--- src/rtl/plru4_state_tracker.sv ---
// Per-set 4-way tree pseudo-LRU state tracker with a sequential invalidate-all sweep.
// Optional same-cycle touch forwarding to the query outputs: define PLRU4_TOUCH_BYPASS_EN.
module plru4_state_tracker #(
  parameter  int N_SETS = 8,
  localparam int SET_W  = (N_SETS > 1) ? $clog2(N_SETS) : 1
) (
  input  logic             clock,
  input  logic             reset,
  input  logic             io_touch_valid,
  input  logic [SET_W-1:0] io_touch_set,
  input  logic [1:0]       io_touch_way,
  input  logic [SET_W-1:0] io_query_set,
  output logic [2:0]       io_victim_state,
  output logic [1:0]       io_victim_way,
  input  logic             io_invalidate_all,
  output logic             io_busy
);

  typedef enum logic {
    IDLE  = 1'b0,
    SWEEP = 1'b1
  } state_e;

  state_e           state_q, state_d;
  logic [SET_W-1:0] cnt_q, cnt_d;
  logic [2:0]       plru_q [N_SETS];
  logic [2:0]       plru_d [N_SETS];
  logic             touch_set_ok;
  logic             query_set_ok;
  logic [2:0]       sel_state;

  // State bits are {b2 root, b1 ways 0-1, b0 ways 2-3}; each points away from the touched way.
  function automatic logic [2:0] touch_update(input logic [2:0] cur, input logic [1:0] way);
    logic [2:0] nxt;
    nxt    = cur;
    nxt[2] = ~way[1];
    if (way[1]) nxt[0] = ~way[0];
    else        nxt[1] = ~way[0];
    return nxt;
  endfunction

  assign touch_set_ok = (32'(io_touch_set) < N_SETS);
  assign query_set_ok = (32'(io_query_set) < N_SETS);

  always_comb begin
    state_d = state_q;
    cnt_d   = cnt_q;
    plru_d  = plru_q;
    case (state_q)
      IDLE: begin
        if (io_invalidate_all) begin
          state_d = SWEEP;
          cnt_d   = '0;
        end else if (io_touch_valid && touch_set_ok) begin
          plru_d[io_touch_set] = touch_update(plru_q[io_touch_set], io_touch_way);
        end
      end
      SWEEP: begin
        plru_d[cnt_q] = '0;
        if (io_invalidate_all) begin
          cnt_d = '0;
        end else if (cnt_q == SET_W'(N_SETS - 1)) begin
          state_d = IDLE;
          cnt_d   = '0;
        end else begin
          cnt_d = cnt_q + SET_W'(1);
        end
      end
      default: begin
        state_d = IDLE;
        cnt_d   = '0;
      end
    endcase
  end

  always_ff @(posedge clock or posedge reset) begin
    if (reset) begin
      state_q <= IDLE;
      cnt_q   <= '0;
      for (int unsigned i = 0; i < N_SETS; i++) plru_q[i] <= '0;
    end else begin
      state_q <= state_d;
      cnt_q   <= cnt_d;
      plru_q  <= plru_d;
    end
  end

  always_comb begin
    sel_state = '0;
    if (query_set_ok) sel_state = plru_q[io_query_set];
`ifdef PLRU4_TOUCH_BYPASS_EN
    // Forward only when the touch will actually commit at the next edge.
    if ((state_q == IDLE) && io_touch_valid && !io_invalidate_all && touch_set_ok &&
        (io_touch_set == io_query_set)) begin
      sel_state = touch_update(plru_q[io_query_set], io_touch_way);
    end
`endif
  end

  assign io_victim_state = sel_state;
  assign io_victim_way   = sel_state[2] ? {1'b1, sel_state[0]} : {1'b0, sel_state[1]};
  assign io_busy         = (state_q == SWEEP);

endmodule

--- config.mk ---
export PLATFORM = ihp-sg13g2
export DESIGN_NAME = plru4_state_tracker
export DESIGN_NICKNAME = d
export VERILOG_FILES = /design/src/rtl/plru4_state_tracker.sv
export SDC_FILE = /design/constraint.sdc
export NUM_CORES = 1
export LEC_CHECK = 0
export BUFFER_PORTS_ARGS = -buffer_cell sg13g2_buf_2
export CAP_MARGIN = 20
export CORE_ASPECT_RATIO = 0.8
export CORE_MARGIN = 20
export CORE_UTILIZATION = 53
export CTS_CLUSTER_SIZE = 8
export DETAILED_ROUTE_END_ITERATION = 12
export PLACE_DENSITY = 0.88
export SLEW_MARGIN = 0
export SYNTH_ARGS = -nofsm -noshare
export SYNTH_HDL_FRONTEND = slang
export SYNTH_SLANG_ARGS = --single-unit
--- constraint.sdc ---
create_clock -name clock -period 0.85 [get_ports clock]
set_input_delay 0.0425 -clock clock [delete_from_list [all_inputs] [get_ports clock]]
set_output_delay 0.0425 -clock clock [all_outputs]
set_load 0.05 [all_outputs]
--- ihp-sg13g2_excerpts/config.mk ---
# Some lines of ihp-sg13g2/config.mk
# A value set with ?= is a default, which the design's own settings replace.
export DONT_USE_CELLS += \
sg13g2_lgcp_1 \
sg13g2_sighold \
sg13g2_slgcp_1 \
sg13g2_dfrbp_2
export IO_PLACER_V ?= Metal2
export IO_PLACER_H ?= Metal3
export MIN_ROUTING_LAYER    ?= Metal2
export MAX_ROUTING_LAYER    ?= Metal5
--- ihp-sg13g2_excerpts/tech.lef ---
# Some lines of ihp-sg13g2/lef/sg13g2_tech.lef
LAYER Metal1
  TYPE ROUTING ;
  DIRECTION HORIZONTAL ;
  PITCH 0.42 ;
  WIDTH 0.16 ;
END Metal1
LAYER Metal2
  TYPE ROUTING ;
  DIRECTION VERTICAL ;
  PITCH 0.48 ;
  WIDTH 0.20 ;
END Metal2
LAYER Metal3
  TYPE ROUTING ;
  DIRECTION HORIZONTAL ;
  PITCH 0.42 ;
  WIDTH 0.20 ;
END Metal3
LAYER Metal4
  TYPE ROUTING ;
  DIRECTION VERTICAL ;
  PITCH 0.48 ;
  WIDTH 0.20 ;
END Metal4
LAYER Metal5
  TYPE ROUTING ;
  DIRECTION HORIZONTAL ;
  PITCH 0.42 ;
  WIDTH 0.20 ;
END Metal5
# Some lines of ihp-sg13g2/lef/sg13g2_stdcell.lef
SITE CoreSite
  CLASS CORE ;
  SIZE 0.48 BY 3.78 ;
END CoreSite
--- ihp-sg13g2_excerpts/setRC.tcl ---
# Some lines of ihp-sg13g2/setRC.tcl
# Resistance in kohm and capacitance in pF, per um of wire. Final timing uses extracted values instead.
set_layer_rc -layer Metal2 -resistance 2.53519E-03 -capacitance 1.69121E-04
set_layer_rc -layer Metal3 -resistance 1.54329E-03 -capacitance 1.82832E-04
set_layer_rc -layer Metal4 -resistance 6.31424E-04 -capacitance 1.66454E-04
set_layer_rc -layer Metal5 -resistance 6.84051E-04 -capacitance 8.57431E-05
set_wire_rc -signal -resistance 2.07259E-03 -capacitance 1.73072E-04
set_wire_rc -clock -resistance 2.48603E-03 -capacitance 1.44812E-04
--- ihp-sg13g2_excerpts/cells.lib ---
/* Excerpt of the cell library that the flow read, with its values unchanged. Cells: for some kinds
   of gate, the type with the most total area after synthesis (run 1). Some cells of the worst setup
   path after layout (run 1) are included. Delay tables are given for some arcs of that path, cut to
   the rows and columns near its slews and loads. The other tables are samples, cut to their first
   index points. Everything else is left out. */
/* ihp-sg13g2/lib/sg13g2_stdcell_typ_1p20V_25C.lib */
library (sg13g2_stdcell_typ_1p20V_25C) {
  delay_model : table_lookup;
  capacitive_load_unit (1,pf);
  leakage_power_unit : "1pW";
  time_unit : "1ns";
  voltage_unit : "1V";
  nom_temperature : 25;
  nom_voltage : 1.2;
  operating_conditions (sg13g2_stdcell_typ_1p20V_25C) {
    process : 1;
    temperature : 25;
    voltage : 1.2;
  }
  lu_table_template (TIMING_DELAY_7x7ds1) {
    variable_1 : input_net_transition;
    variable_2 : total_output_net_capacitance;
  }
  power_lut_template (passive_POWER_7x1ds1) {
    variable_1 : input_transition_time;
  }
  cell (sg13g2_buf_8) {
    area : 23.5872;
    pin (X) {
      direction : "output";
      function : "A";
      timing () {
        related_pin : "A";
        timing_sense : positive_unate;
        timing_type : combinational;
        cell_fall (TIMING_DELAY_7x7ds1) {
          index_1 ("0.0186, 0.0966");
          index_2 ("0.001, 0.1872, 0.312");
          values ( \
            "0.0630408, 0.128584, 0.164302", \
            "0.100198, 0.166951, 0.202729" \
          );
        }
      }
    }
    pin (A) {
      direction : "input";
      capacitance : 0.00856578;
    }
  }
  cell (sg13g2_dfrbpq_1) {
    area : 48.9888;
    cell_leakage_power : 510.516;
    pin (Q) {
      direction : "output";
      function : "IQ";
    }
    pin (CLK) {
      direction : "input";
      capacitance : 0.00276968;
      internal_power () {
        rise_power (passive_POWER_7x1ds1) {
          index_1 ("0.0186, 0.0966");
          values ( \
            "0.0110468, 0.0106605" \
          );
        }
      }
    }
    pin (D) {
      direction : "input";
      capacitance : 0.00141962;
    }
    pin (RESET_B) {
      direction : "input";
      capacitance : 0.00508666;
    }
    ff (IQ,IQN) {
      clear : "RESET_B'";
      clocked_on : "CLK";
      next_state : "D";
    }
  }
  cell (sg13g2_dfrbpq_2) {
    area : 50.8032;
    pin (Q) {
      direction : "output";
      function : "IQ";
      timing () {
        related_pin : "CLK";
        timing_sense : non_unate;
        timing_type : rising_edge;
        cell_fall (TIMING_DELAY_7x7ds1) {
          index_1 ("0.0186, 0.0966");
          index_2 ("0.001, 0.0468");
          values ( \
            "0.166796, 0.229169", \
            "0.204373, 0.266674" \
          );
        }
      }
    }
    pin (CLK) {
      direction : "input";
      capacitance : 0.00277906;
    }
    pin (D) {
      direction : "input";
      capacitance : 0.00142328;
    }
    pin (RESET_B) {
      direction : "input";
      capacitance : 0.00513072;
    }
    ff (IQ,IQN) {
      clear : "RESET_B'";
      clocked_on : "CLK";
      next_state : "D";
    }
  }
  cell (sg13g2_mux2_2) {
    area : 19.9584;
    pin (X) {
      direction : "output";
      function : "(!S*A0)+(S*A1)";
      timing () {
        related_pin : "A1";
        timing_sense : positive_unate;
        timing_type : combinational;
        cell_fall (TIMING_DELAY_7x7ds1) {
          index_1 ("0.0186, 0.0966, 0.174");
          index_2 ("0.001, 0.0468");
          values ( \
            "0.117097, 0.20561", \
            "0.1503, 0.239162", \
            "0.178017, 0.268907" \
          );
        }
      }
    }
    pin (A0) {
      direction : "input";
      capacitance : 0.00277208;
    }
    pin (A1) {
      direction : "input";
      capacitance : 0.00287527;
    }
    pin (S) {
      direction : "input";
      capacitance : 0.00504218;
    }
  }
  cell (sg13g2_mux4_1) {
    area : 38.1024;
    cell_leakage_power : 464.975;
    pin (X) {
      direction : "output";
      function : "(A0*(!S0*!S1))+(A1*(S0*!S1))+(A2*(!S0*S1))+(A3*(S0*S1))";
      timing () {
        related_pin : "A3";
        timing_sense : positive_unate;
        timing_type : combinational;
        cell_fall (TIMING_DELAY_7x7ds1) {
          index_1 ("0.0186, 0.0966, 0.174");
          index_2 ("0.001, 0.0234, 0.039");
          values ( \
            "0.171646, 0.252591, 0.292632", \
            "0.202228, 0.283032, 0.323331", \
            "0.227146, 0.308496, 0.348614" \
          );
        }
      }
    }
    pin (A0) {
      direction : "input";
      capacitance : 0.0027824;
    }
    pin (A1) {
      direction : "input";
      capacitance : 0.00275974;
    }
    pin (A2) {
      direction : "input";
      capacitance : 0.00278105;
    }
    pin (A3) {
      direction : "input";
      capacitance : 0.00284281;
    }
    pin (S0) {
      direction : "input";
      capacitance : 0.00824878;
    }
    pin (S1) {
      direction : "input";
      capacitance : 0.00501805;
    }
  }
  cell (sg13g2_nand3_1) {
    area : 9.072;
    cell_leakage_power : 87.1848;
    pin (Y) {
      direction : "output";
      function : "!(A*B*C)";
    }
    pin (A) {
      direction : "input";
      capacitance : 0.00287977;
    }
    pin (B) {
      direction : "input";
      capacitance : 0.00300949;
    }
    pin (C) {
      direction : "input";
      capacitance : 0.00297917;
    }
  }
}
## Yosys cells after proc, flatten, opt, wreduce, memory -nomap -nowiden

Index checks and enable logic that the tools add are counted.
Widths: inputs -> output; s select.

| storage, ports and cells | value |
|---|---|
| flip-flop bits (word level) | 28 |
| input bits | 12 |
| output and inout port bits | 6 |
| word-level logic and storage cells | 62 |

| cells by class | value |
|---|---|
| $add $sub $neg | 1 |
| order comparisons | 5 |
| equal/unequal tests | 4 |
| mux-type cells | 31 |
| bitwise operators | 8 |
| reductions and logical operators | 3 |

Operators with widths:

| cell | count |
|---|---|
| $mux 24 | 2 |
| $pmux 24 s2 | 1 |
| $and 24x24->24 | 1 |
| $bwmux 24 | 1 |
| $not 24->24 | 1 |
| $mux 3 | 7 |
| $bmux 3 s3 | 2 |
| $demux 3 s3 | 2 |
| $ge 4x4->1 const B | 3 |
| $not 3->4 | 3 |
| $mux 1 | 11 |
| $lt 4x1->1 const B | 2 |
| $mux 2 | 3 |
| $ne 2x2->1 const B | 3 |
| $pmux 3 s2 | 1 |
| $add 3x1->3 const B | 1 |
| $eq 3x3->1 const B | 1 |
| $not 1->1 | 3 |
| $logic_and 1x1->1 | 2 |
| $pmux 1 s2 | 1 |
| $reduce_and 2->1 | 1 |

## Logic depth before layout (Yosys ltp)

Gate-level depths: netlist (run 1).

| depth | value |
|---|---|
| depth in word-level cells | 12 |
| gate-level depth with buffers | 6 |
| depth with buffers taken out | 5 |

## Worst setup path before layout (run 1)

Ideal clock, no wire load.

| path | value |
|---|---|
| path kind | register -> register |
| start | reg state_q, in the netlist io_busy |
| end | reg plru_q[14] (netlist name) |
| library setup time | 126 ps |
| arrival time | 933 ps |
| data required time | 724 ps |
| setup slack | -209 ps |
| cell stages (with the launch flop) | 6 |
| buffers on the path | 1 |
| clock period less this slack | 1059 ps |
| cells stage by stage | dfrbpq_1 -> buf_4 -> nor4_2 -> nand3_1 -> nand3_1 -> o21ai_1 |

| on the way | value |
|---|---|
| cells in the longest elaborated chain, start to end | 3 |
| elaborated cells between the ends (all ways) | 5 |
| those cells by class | eq/ne: 2; mux: 1; bitwise: 1; reduce/logical: 1 |

Ends and longest elaborated chain:

| what | line | RTL |
|---|---|---|
| start, declared | 24 | `state_e state_q, state_d;` |
| start signal, assigned | 82 | `state_q <= state_d;` |
| $not 1->1 | -- |  |
| $ne 2x2->1 (no line) | -- |  |
| $reduce_and 2->1 (no line) | -- |  |
| end signal, assigned | 84 | `plru_q <= plru_d;` |
| end, declared | 26 | `logic [2:0] plru_q [N_SETS];` |

Parallel ways exist; a longest one is shown, timed or not.
A chain may end at the register's enable or synchronous reset.

## Final worst setup path (run 1)

| path | value |
|---|---|
| start | reg plru_q[0] (netlist name) |
| end | out io_victim_way[0] |

| on the way | value |
|---|---|
| cells in the longest elaborated chain, start to end | 4 |

Ends and longest elaborated chain:

| what | line | RTL |
|---|---|---|
| $bmux 3 s3 | 90 | `if (query_set_ok) sel_state = plru_q[io_query_set];` |
| $mux 3 (implied by the code) (2 in a row) | 90 |  |
| $mux 2 | 101 | `assign io_victim_way = sel_state[2] ? {1'b1, sel_state[0]} : {1'b0, sel_state[1]};` |
| end, declared | 14 | `output logic [1:0] io_victim_way,` |

Every way passes these cells. The select of a mux whose other input is x is not followed.

## Use of the excerpt's cells after synthesis (run 1)

Instances and area:

| cell type | count | area of all instances (um^2) |
|---|---|---|
| dfrbpq_1 | 28 | 1371.7 |
| nand3_1 | 27 | 244.9 |
| mux4_1 | 6 | 228.6 |
| buf_8 | 3 | 70.8 |
| mux2_2 | 2 | 39.9 |
| types not in the excerpt (22) | 98 | 1021.4 |
| total | 164 | 2977.4 |

## Cell delays on the worst setup path of the routed design (run 1)

With extracted wires. A load is pins plus wire; the timer also models wire resistance, so a delay can differ from the table's value at that load.

| launch | value |
|---|---|
| path kind | register -> output |
| clock arrival at the launching flip-flop | 0.2010 ns |

Arc by arc:

| cell type | pins | edge in and out | wire delay to the input (ns) | slew at the input (ns) | output load (pF) | cell delay (ns) |
|---|---|---|---|---|---|---|
| dfrbpq_2 | CLK -> Q | rise -> fall | 0.0000 | 0.0501 | 0.0149 | 0.2008 |
| mux4_1 | A3 -> X | fall -> fall | 0.0003 | 0.0359 | 0.0090 | 0.2071 |
| mux2_2 | A1 -> X | fall -> fall | 0.0001 | 0.0558 | 0.0081 | 0.1466 |
| mux2_2 | A1 -> X | fall -> fall | 0.0001 | 0.0437 | 0.0111 | 0.1473 |
| buf_8 | A -> X | fall -> fall | 0.0001 | 0.0474 | 0.0546 | 0.0952 |

| at the end point | value |
|---|---|
| arrival time | 0.9998 ns |
| data required time | 0.8075 ns |
| setup slack | -0.1923 ns |

==> results.toml, run 1 <==
[clock_tree]
clock_path_buffers = 2
cts_sinks = 28
htree_levels = 2
clk_latency_ps = 200
root_buffer = "buf_4"
cts_buffers = 5
cts_tree = "built"
hold_buffers = 0
clkTransAtPathRegs_ps = 50

[drt]
num_vias = 1590
detail_route.vias_per_cell = 6.68
drtIter0Drc = 138
wl_metal3_um = 2940
wl_metal2_um = 3370
drc_errors = 0
wl_metal4_um = 478
wl_um = 6790
top_layer = "Metal4"
routedWlPerCell_um = 28.5
ant_nets = 0
drtPass1Iterations = 4

[die]
die_w_um = 124
die_area_um2 = 13300
die_y_um = 107
initial_core_util_pct = 55.5
core_um2 = 5370
rows = 17
io_pins = 18
taps = 0

[setup_path]
startpoint = "plru_q[0]$_DFFE_PP0P_"
r2r_cells = 6
slowest_stage = "mux4_1"
crit_buf_inv = 1
cp.arrival_ps = 1000
crit_chain = "mux4_1, mux2_2, mux2_2, buf_8"
startpoint_type = "flop"
rr_startpoint = "plru_q[18]$_DFFE_PP0P_"
cp_top_family = "multiplexers"
path_class = "flop to primary output"
end_kind = "primary output"
crit_cells = 4
endpoint = "io_victim_way[0]"
cpPeakStageDelay_ps = 210
r2r-end = "plru_q[3]$_DFFE_PP0P_"
cp_max_fo = 2
r2r_slack_ps = -170
required_ps = 810
worst_path_most_repeated_cell = "mux2_2"

[layout]
syn_to_final_growth_pct = 26.1
multi_input_area_um2 = 1520
seq_area_um2 = 1410
final_area_um2 = 3750
drive_above_1_share_pct = 34.9
antennaDiodeCount = 0
nFillCells = 242
final_util_pct = 69.9
final_cell_mix = "buf_1 (42), nand3_1 (27), buf_2 (25), o21ai_1 (22), dfrbpq_2 (19)"
final_common_cell = "buf_1"
fin_nets = 250

[global_routing]
antenna_found_initial = 0
grt_max_degree = 9
grt_remaining_overflow = 0
grt_pass1_wl_um = 10700
grt_pass1_vias = 1561
grt.total_usage_pct = 7.51

[timing]
skew_ps = 2.58
fin_crit_sh_pct = 123
fmax_mhz = 959
drv_slew = 0
slew_headroom_pct = 91.6
worstMarginPinSlew_ps = 212
min_period_ps = 1040
rsz0062_at_grt = "yes"
hold_viol_final = 0
setup_slack_ps = -192
holdWs_ps = 17.3
drv_fanout = 0
fin_tns_setup_ps = -2290
finalSetupViolCount = 28

[power]
peakVddDrop_v = 0.00367
powerDensity_nw_per_um2 = 713
p_sw_share_pct = 17.6
switchingPower_w = 0.000470
power.leakage_nw = 129
comb_power_share_pct = 11.6
seqPwrFrac_pct = 68.7
pwr-share-clk_pct = 19.7
p_int_w = 0.00221

[status]
run_status = "finished with violations"
violations = "negative setup slack"

[yosys]
synth_seq_area_share_pct = 46.1
yosysWarnings = 1
synthFlopType = "dfrbpq_1"
synth_nets = 176
avgSynthCellArea_um2 = 18.2
synth_cell_type_count = 27
synth_area_um2 = 2980
syn_inst = 164
ys_seq_elements = 28

[placement]
dp_hpwl_um = 5060
dpl_cell_area_um2 = 3370
gp_congestion = 0.511
post-place-ws_ps = -169
port_buffers = 17

[min_path]
hp-class = "input port to flop"

[flow_run]
drv_cap = 0
## how the worst min path moves through the flow
stage	from	endpoint	slack, ps	cells after the start
global route	io_invalidate_all	cnt_q[2]$_DFFE_PP0P_	20	2
finish	io_invalidate_all	cnt_q[2]$_DFFE_PP0P_	20	2
detailed placement	io_invalidate_all	cnt_q[1]$_DFFE_PP0P_	240	2
global placement	io_invalidate_all	cnt_q[2]$_DFFE_PP0P_	220	2
CTS	io_invalidate_all	cnt_q[2]$_DFFE_PP0P_	20	2
floorplan	io_invalidate_all	cnt_q[2]$_DFFE_PP0P_	100	1
## registers in the layout, indices dropped and copies added (netlist names)
register and cells:
plru_q 24, cnt_q 3, io_busy 1
## layer usage
layer / up-vias / global-route usage (%)
Metal1: 772 / -
Metal2: 732 / 20.3
Metal3: 86 / 11.2
Metal4: 0 / 0.0375
Metal5: - / 0
## metrics by stage
stage / total power [W] / cells
2_1_floorplan: 0.00204 / 164
3_3_place_gp: 0.00211 / 215
3_5_place_dp: 0.00213 / 215
4_1_cts: 0.00267 / 235
5_1_grt: 0.00277 / 238
6_report: 0.00268 / 238
## power groups by stage
stage                     sequential (W)  clock, W  combinational [W]
after floorplan                  0.00185         0           0.000189
after global placement           0.00186         0           0.000256
after detailed placement         0.00186         0           0.000271
final                            0.00184  0.000526           0.000311
after CTS                        0.00184  0.000538           0.000292
after global routing             0.00184  0.000593           0.000334
## kinds of logic (layout without fill, tap and decap cells)
group | after synthesis | after routing | synth area share (%)
flip-flops | 28 | 28 | 46.1
multiplexers | 20 | 20 | 16.3
buffers and inverters | 15 | 89 | 5.24
AND/OR/NAND/NOR | 66 | 66 | 20.1
AO/OA/AOI/OAI | 33 | 33 | 11.3
XOR/XNOR | 2 | 2 | 0.975
## cell usage after synthesis, drive strengths merged, types with 2 or more instances
cell    count  share of area [%]
a21o        3                1.3
a21oi       2               0.61
a221oi      4                2.0
a22oi       2               0.73
and2        6                1.8
buf         8                4.0
dfrbpq     28                 46
inv         7                1.3
mux2       14                8.7
mux4        6                7.7
nand2      14                3.4
nand3      27                8.2
nor2        5                1.2
nor2b       8                2.6
nor4        2                1.5
o21ai      22                6.7
## final cells by class
type / instances / share of cell area, %
multi-input cells: 121 / 40.4
inverters: 7 / 1.01
clock buffers: 7 / 2.32
flip-flops and latches: 28 / 37.5
repair buffers: 75 / 18.8
## repair_timing
item                       CTS  global route
resized for setup           32            16
setup buffers               13             4
setup endpoints to repair   26            30
pin swaps                   13             8
Power figures use the tool's default switching activity.
==> inputs of run 2 (changes only) <==
- CAP_MARGIN: 20 -> default
- SKIP_LAST_GASP: default -> 1
==> results.toml, run 2 (synthesis gave the netlist of run 1 again) <==
[status]
run_status = "finished with violations"
violations = "negative setup slack"

[layout]
final_cell_mix = "buf_1 (42), nand3_1 (27), buf_2 (26), o21ai_1 (22), dfrbpq_2 (19)"
syn_to_final_growth_pct = 25.9
drive_above_1_share_pct = 34.9
largest_register_ffs = 24
layoutNonFillerInstCount = 238
top_register = "plru_q"
antennaDiodeCount = 0
fin_nets = 250
final_area_um2 = 3750
final_common_cell = "buf_1"

[timing]
slew_headroom_pct = 91.6
rsz0062_at_grt = "yes"
drv_slew = 0
finalSetupViolCount = 28
skew_ps = 0.860
fmax_mhz = 958
drv_fanout = 0
min_period_ps = 1040
fin_crit_sh_pct = 123
worstMarginPinSlew_ps = 212
hold_viol_final = 0
holdWs_ps = 15.0
fin_tns_setup_ps = -2240
setup_slack_ps = -194

[setup_path]
rr_startpoint = "plru_q[18]$_DFFE_PP0P_"
worst_path_most_repeated_cell = "mux2_2"
startpoint_type = "flop"
crit_chain = "mux4_1, mux2_2, mux2_2, buf_8"
cp.arrival_ps = 1000
slowest_stage = "dfrbpq_1"
cpPeakStageDelay_ps = 200
required_ps = 810
cp_max_fo = 3
end_kind = "primary output"
path_class = "flop to primary output"
startpoint = "plru_q[9]$_DFFE_PP0P_"

[power]
power.leakage_nw = 129
powerDensity_nw_per_um2 = 715
peakVddDrop_v = 0.00366

[die]
die_y_um = 107
die_area_um2 = 13300
die_w_um = 124
rows = 17
core_um2 = 5370
initial_core_util_pct = 55.5
io_pins = 18
taps = 0

[clock_tree]
hold_buffers = 0
root_buffer = "buf_4"
cts_sinks = 28
clk_latency_ps = 200
clkTransAtPathRegs_ps = 50
clock_path_buffers = 2
htree_levels = 2
cts_buffers = 5
cts_tree = "built"

[placement]
gp_congestion = 0.511
dp.cells = 215
port_buffers = 17
post-place-ws_ps = -169
dpl_cell_area_um2 = 3370
dp_hpwl_um = 5060

[drt]
drtPass1Iterations = 4
routedWlPerCell_um = 28.4
drc_errors = 0
drtIter0Drc = 135
detail_route.vias_per_cell = 6.66
wl_um = 6770
num_vias = 1585
ant_nets = 0

[global_routing]
grt_pass1_vias = 1563
grt.total_usage_pct = 7.51
grt_pass1_wl_um = 10700
grt_remaining_overflow = 0
grt_max_degree = 9
antenna_found_initial = 0

[min_path]
min_from = "io_invalidate_all"
hp-class = "input port to flop"

[flow_run]
drv_cap = 0
## run 2: changes by cell type in the layout (fill, tap and decap cells not counted)
cell	change
buf_4	-1
buf_2	+1
## run 2: cell type report
| class | instances | area, um2 |
|---|---|---|
| inverters | 7 | 38.1 |
| fillers | 242 | 1620 |
| multi-input cells | 121 | 1520 |
| flip-flops and latches | 28 | 1410 |
| repair buffers | 75 | 702 |
| clock buffers | 7 | 87.1 |
## run 2: critical path, delay by kind of cell (launching register included)
kind                   cells  cell delay (ps)
buffers and inverters      1              100
flip-flops                 1              200
multiplexers               3              500
## run 2: through the flow
| step | util [%] | power [W] |
|---|---|---|
| 3_5_place_dp | 62.8 | 0.00213 |
| 4_1_cts | 68.7 | 0.00267 |
| 6_report | 69.8 | 0.00268 |
| 2_1_floorplan | - | 0.00204 |
| 3_3_place_gp | 62.8 | 0.00211 |
| 5_1_grt | 69.8 | 0.00277 |
## run 2: power by group
group          internal, W  switching (W)  total [W]
clock network     0.000244       0.000286   0.000530
registers          0.00182      0.0000234    0.00184
logic             0.000147       0.000164   0.000311
total              0.00221       0.000474    0.00268
## run 2: repair_timing
item | 4_1_cts | 5_1_grt
resized for setup | 32 | 15
endpoints found under the setup margin | 26 | 30
setup buffers | 13 | 4
pin swaps | 13 | 7
## run 2: final timing paths
kind / endpoint / slack (ps) / depth (start not counted)
min reg2reg: plru_q[23]$_DFFE_PP0P_ / 300 / 2
max: io_victim_way[0] / -190 / 4
max in group asynchronous: plru_q[15]$_DFFE_PP0P_ / 410 / 3
max reg2reg: plru_q[3]$_DFFE_PP0P_ / -170 / 6
min in group asynchronous: plru_q[12]$_DFFE_PP0P_ / 210 / 2
min: cnt_q[2]$_DFFE_PP0P_ / 20 / 2
## run 2: routing by layer
layer | vias to the layer above | wire (um) | global-route usage [%]
Metal5 | - | 0 | 0
Metal4 | 0 | 487 | 0.0375
Metal3 | 86 | 2940 | 11.2
Metal2 | 727 | 3340 | 20.3
Metal1 | 772 | - | -
==> inputs of run 3 (changes only) <==
- CORE_ASPECT_RATIO: 0.8 -> default
==> results.toml, run 3 (synthesis gave the netlist of run 1 again) <==
[clock_tree]
root_buffer = "buf_4"
clk_latency_ps = 200
htree_levels = 2
cts_sinks = 28
cts_tree = "built"
clkTransAtPathRegs_ps = 50
clock_path_buffers = 2
cts_buffers = 5

[drt]
num_vias = 1587
drtPass1Iterations = 4
drc_errors = 0
routedWlPerCell_um = 28.2
detail_route.vias_per_cell = 6.81
ant_nets = 0
wl_um = 6570
drtIter0Drc = 142

[layout]
antennaDiodeCount = 0
drive_above_1_share_pct = 31.8
final_common_cell = "buf_1"
final_cell_mix = "buf_1 (37), nand3_1 (27), o21ai_1 (22), buf_2 (21), dfrbpq_1 (15)"
largest_register_ffs = 24
fin_nets = 245
top_register = "plru_q"
syn_to_final_growth_pct = 26.1

[global_routing]
grt_remaining_overflow = 0
grt_pass1_vias = 1515
grt_pass1_wl_um = 9860
antenna_found_initial = 0
grt_max_degree = 9
grt.total_usage_pct = 7.02

[setup_path]
startpoint = "plru_q[0]$_DFFE_PP0P_"
slowest_stage = "dfrbpq_2"
cpPeakStageDelay_ps = 210
required_ps = 810
startpoint_type = "flop"
worst_path_most_repeated_cell = "mux2_2"
cp_max_fo = 3
rr_startpoint = "plru_q[0]$_DFFE_PP0P_"
cp.arrival_ps = 1000
crit_chain = "mux4_1, mux2_2, mux2_2, buf_8"
end_kind = "primary output"
path_class = "flop to primary output"

[timing]
worstMarginPinSlew_ps = 213
finalSetupViolCount = 22
slew_headroom_pct = 91.5
drv_slew = 0
drv_fanout = 0
min_period_ps = 1050
rsz0062_at_grt = "yes"
fin_crit_sh_pct = 123
skew_ps = 7.70
fmax_mhz = 955
hold_viol_final = 0
setup_slack_ps = -197

[placement]
dp_hpwl_um = 5190
gp_congestion = 0.487
post-place-ws_ps = -163
port_buffers = 17

[power]
peakVddDrop_v = 0.00438
seqPwrFrac_pct = 68.9
power.leakage_nw = 125
pwr-share-clk_pct = 19.5
comb_power_share_pct = 11.7
p_int_w = 0.00221
powerDensity_nw_per_um2 = 711
power.total_w = 0.00267
switchingPower_w = 0.000457
p_sw_share_pct = 17.1

[min_path]
min_from = "io_invalidate_all"
hp-class = "input port to flop"

[die]
die_w_um = 115
rows = 19
core_um2 = 5340
initial_core_util_pct = 55.7
taps = 0
die_area_um2 = 13200
io_pins = 18
die_y_um = 115

[status]
run_status = "finished with violations"
violations = "negative setup slack"

[flow_run]
drv_cap = 0
[run 3: cell types whose count changed in the layout (fill, tap and decap cells not counted), sizes merged]
cell,before,now
buf,82,77
[run 3: final cells by class]
class / count / area (um2)
Inverter: 7 / 38.1
Sequential cell: 28 / 1400
Fill cell: 255 / 1590
Multi-Input combinational cell: 121 / 1500
Clock buffer: 7 / 87.1
Timing Repair Buffer: 70 / 738
[run 3: worst paths after layout]
check / endpoint / slack [ps] / depth (start not counted)
min reg2reg: plru_q[8]$_DFFE_PP0P_ / 290 / 2
min in group asynchronous: io_busy$_DFF_PP0_ / 190 / 2
max reg2reg: plru_q[21]$_DFFE_PP0P_ / -190 / 6
max in group asynchronous: plru_q[12]$_DFFE_PP0P_ / 380 / 3
min: cnt_q[2]$_DFFE_PP0P_ / 20 / 2
max: io_victim_way[0] / -200 / 4
[run 3: per-layer routing]
| layer | wire length [um] | share of wire [%] | track usage, % |
|---|---|---|---|
| Metal5 | 0 | 0 | 0 |
| Metal3 | 2740 | 42 | 10.3 |
| Metal4 | 364 | 5.5 | 0 |
| Metal2 | 3470 | 53 | 18.8 |
[run 3: critical path: cells and delay by family, from the launching register on]
family | cells | cell delay (ps)
multiplexers | 3 | 490
flip-flops | 1 | 210
buffers and inverters | 1 | 90
[run 3: what timing repair did]
item,in CTS,in global routing
pin swaps,7,10
hold buffers,0,0
setup buffers,2,6
endpoints found under the hold margin,0,0
resized for setup,22,16
endpoints found under the setup margin,25,29
[run 3: power groups by stage]
stage               combinational, W  clock, W  sequential (W)
floorplan                   0.000189         0         0.00185
global placement            0.000258         0         0.00186
detailed placement          0.000273         0         0.00186
CTS                         0.000287  0.000521         0.00184
global route                0.000328  0.000565         0.00184
finish                      0.000312  0.000519         0.00184
[run 3: through the flow]
step	setup TNS (ps)	hold WS, ps	instances	utilization, %	cell area, um2
2_1_floorplan	-1380	95.2	164	-	3040
3_3_place_gp	-765	213	218	64.1	3430
3_5_place_dp	-1850	220	218	64.1	3430
4_1_cts	-1710	13.4	227	67.8	3620
5_1_grt	-3220	18.0	233	70.3	3760
6_report	-1950	16.4	233	70.3	3760
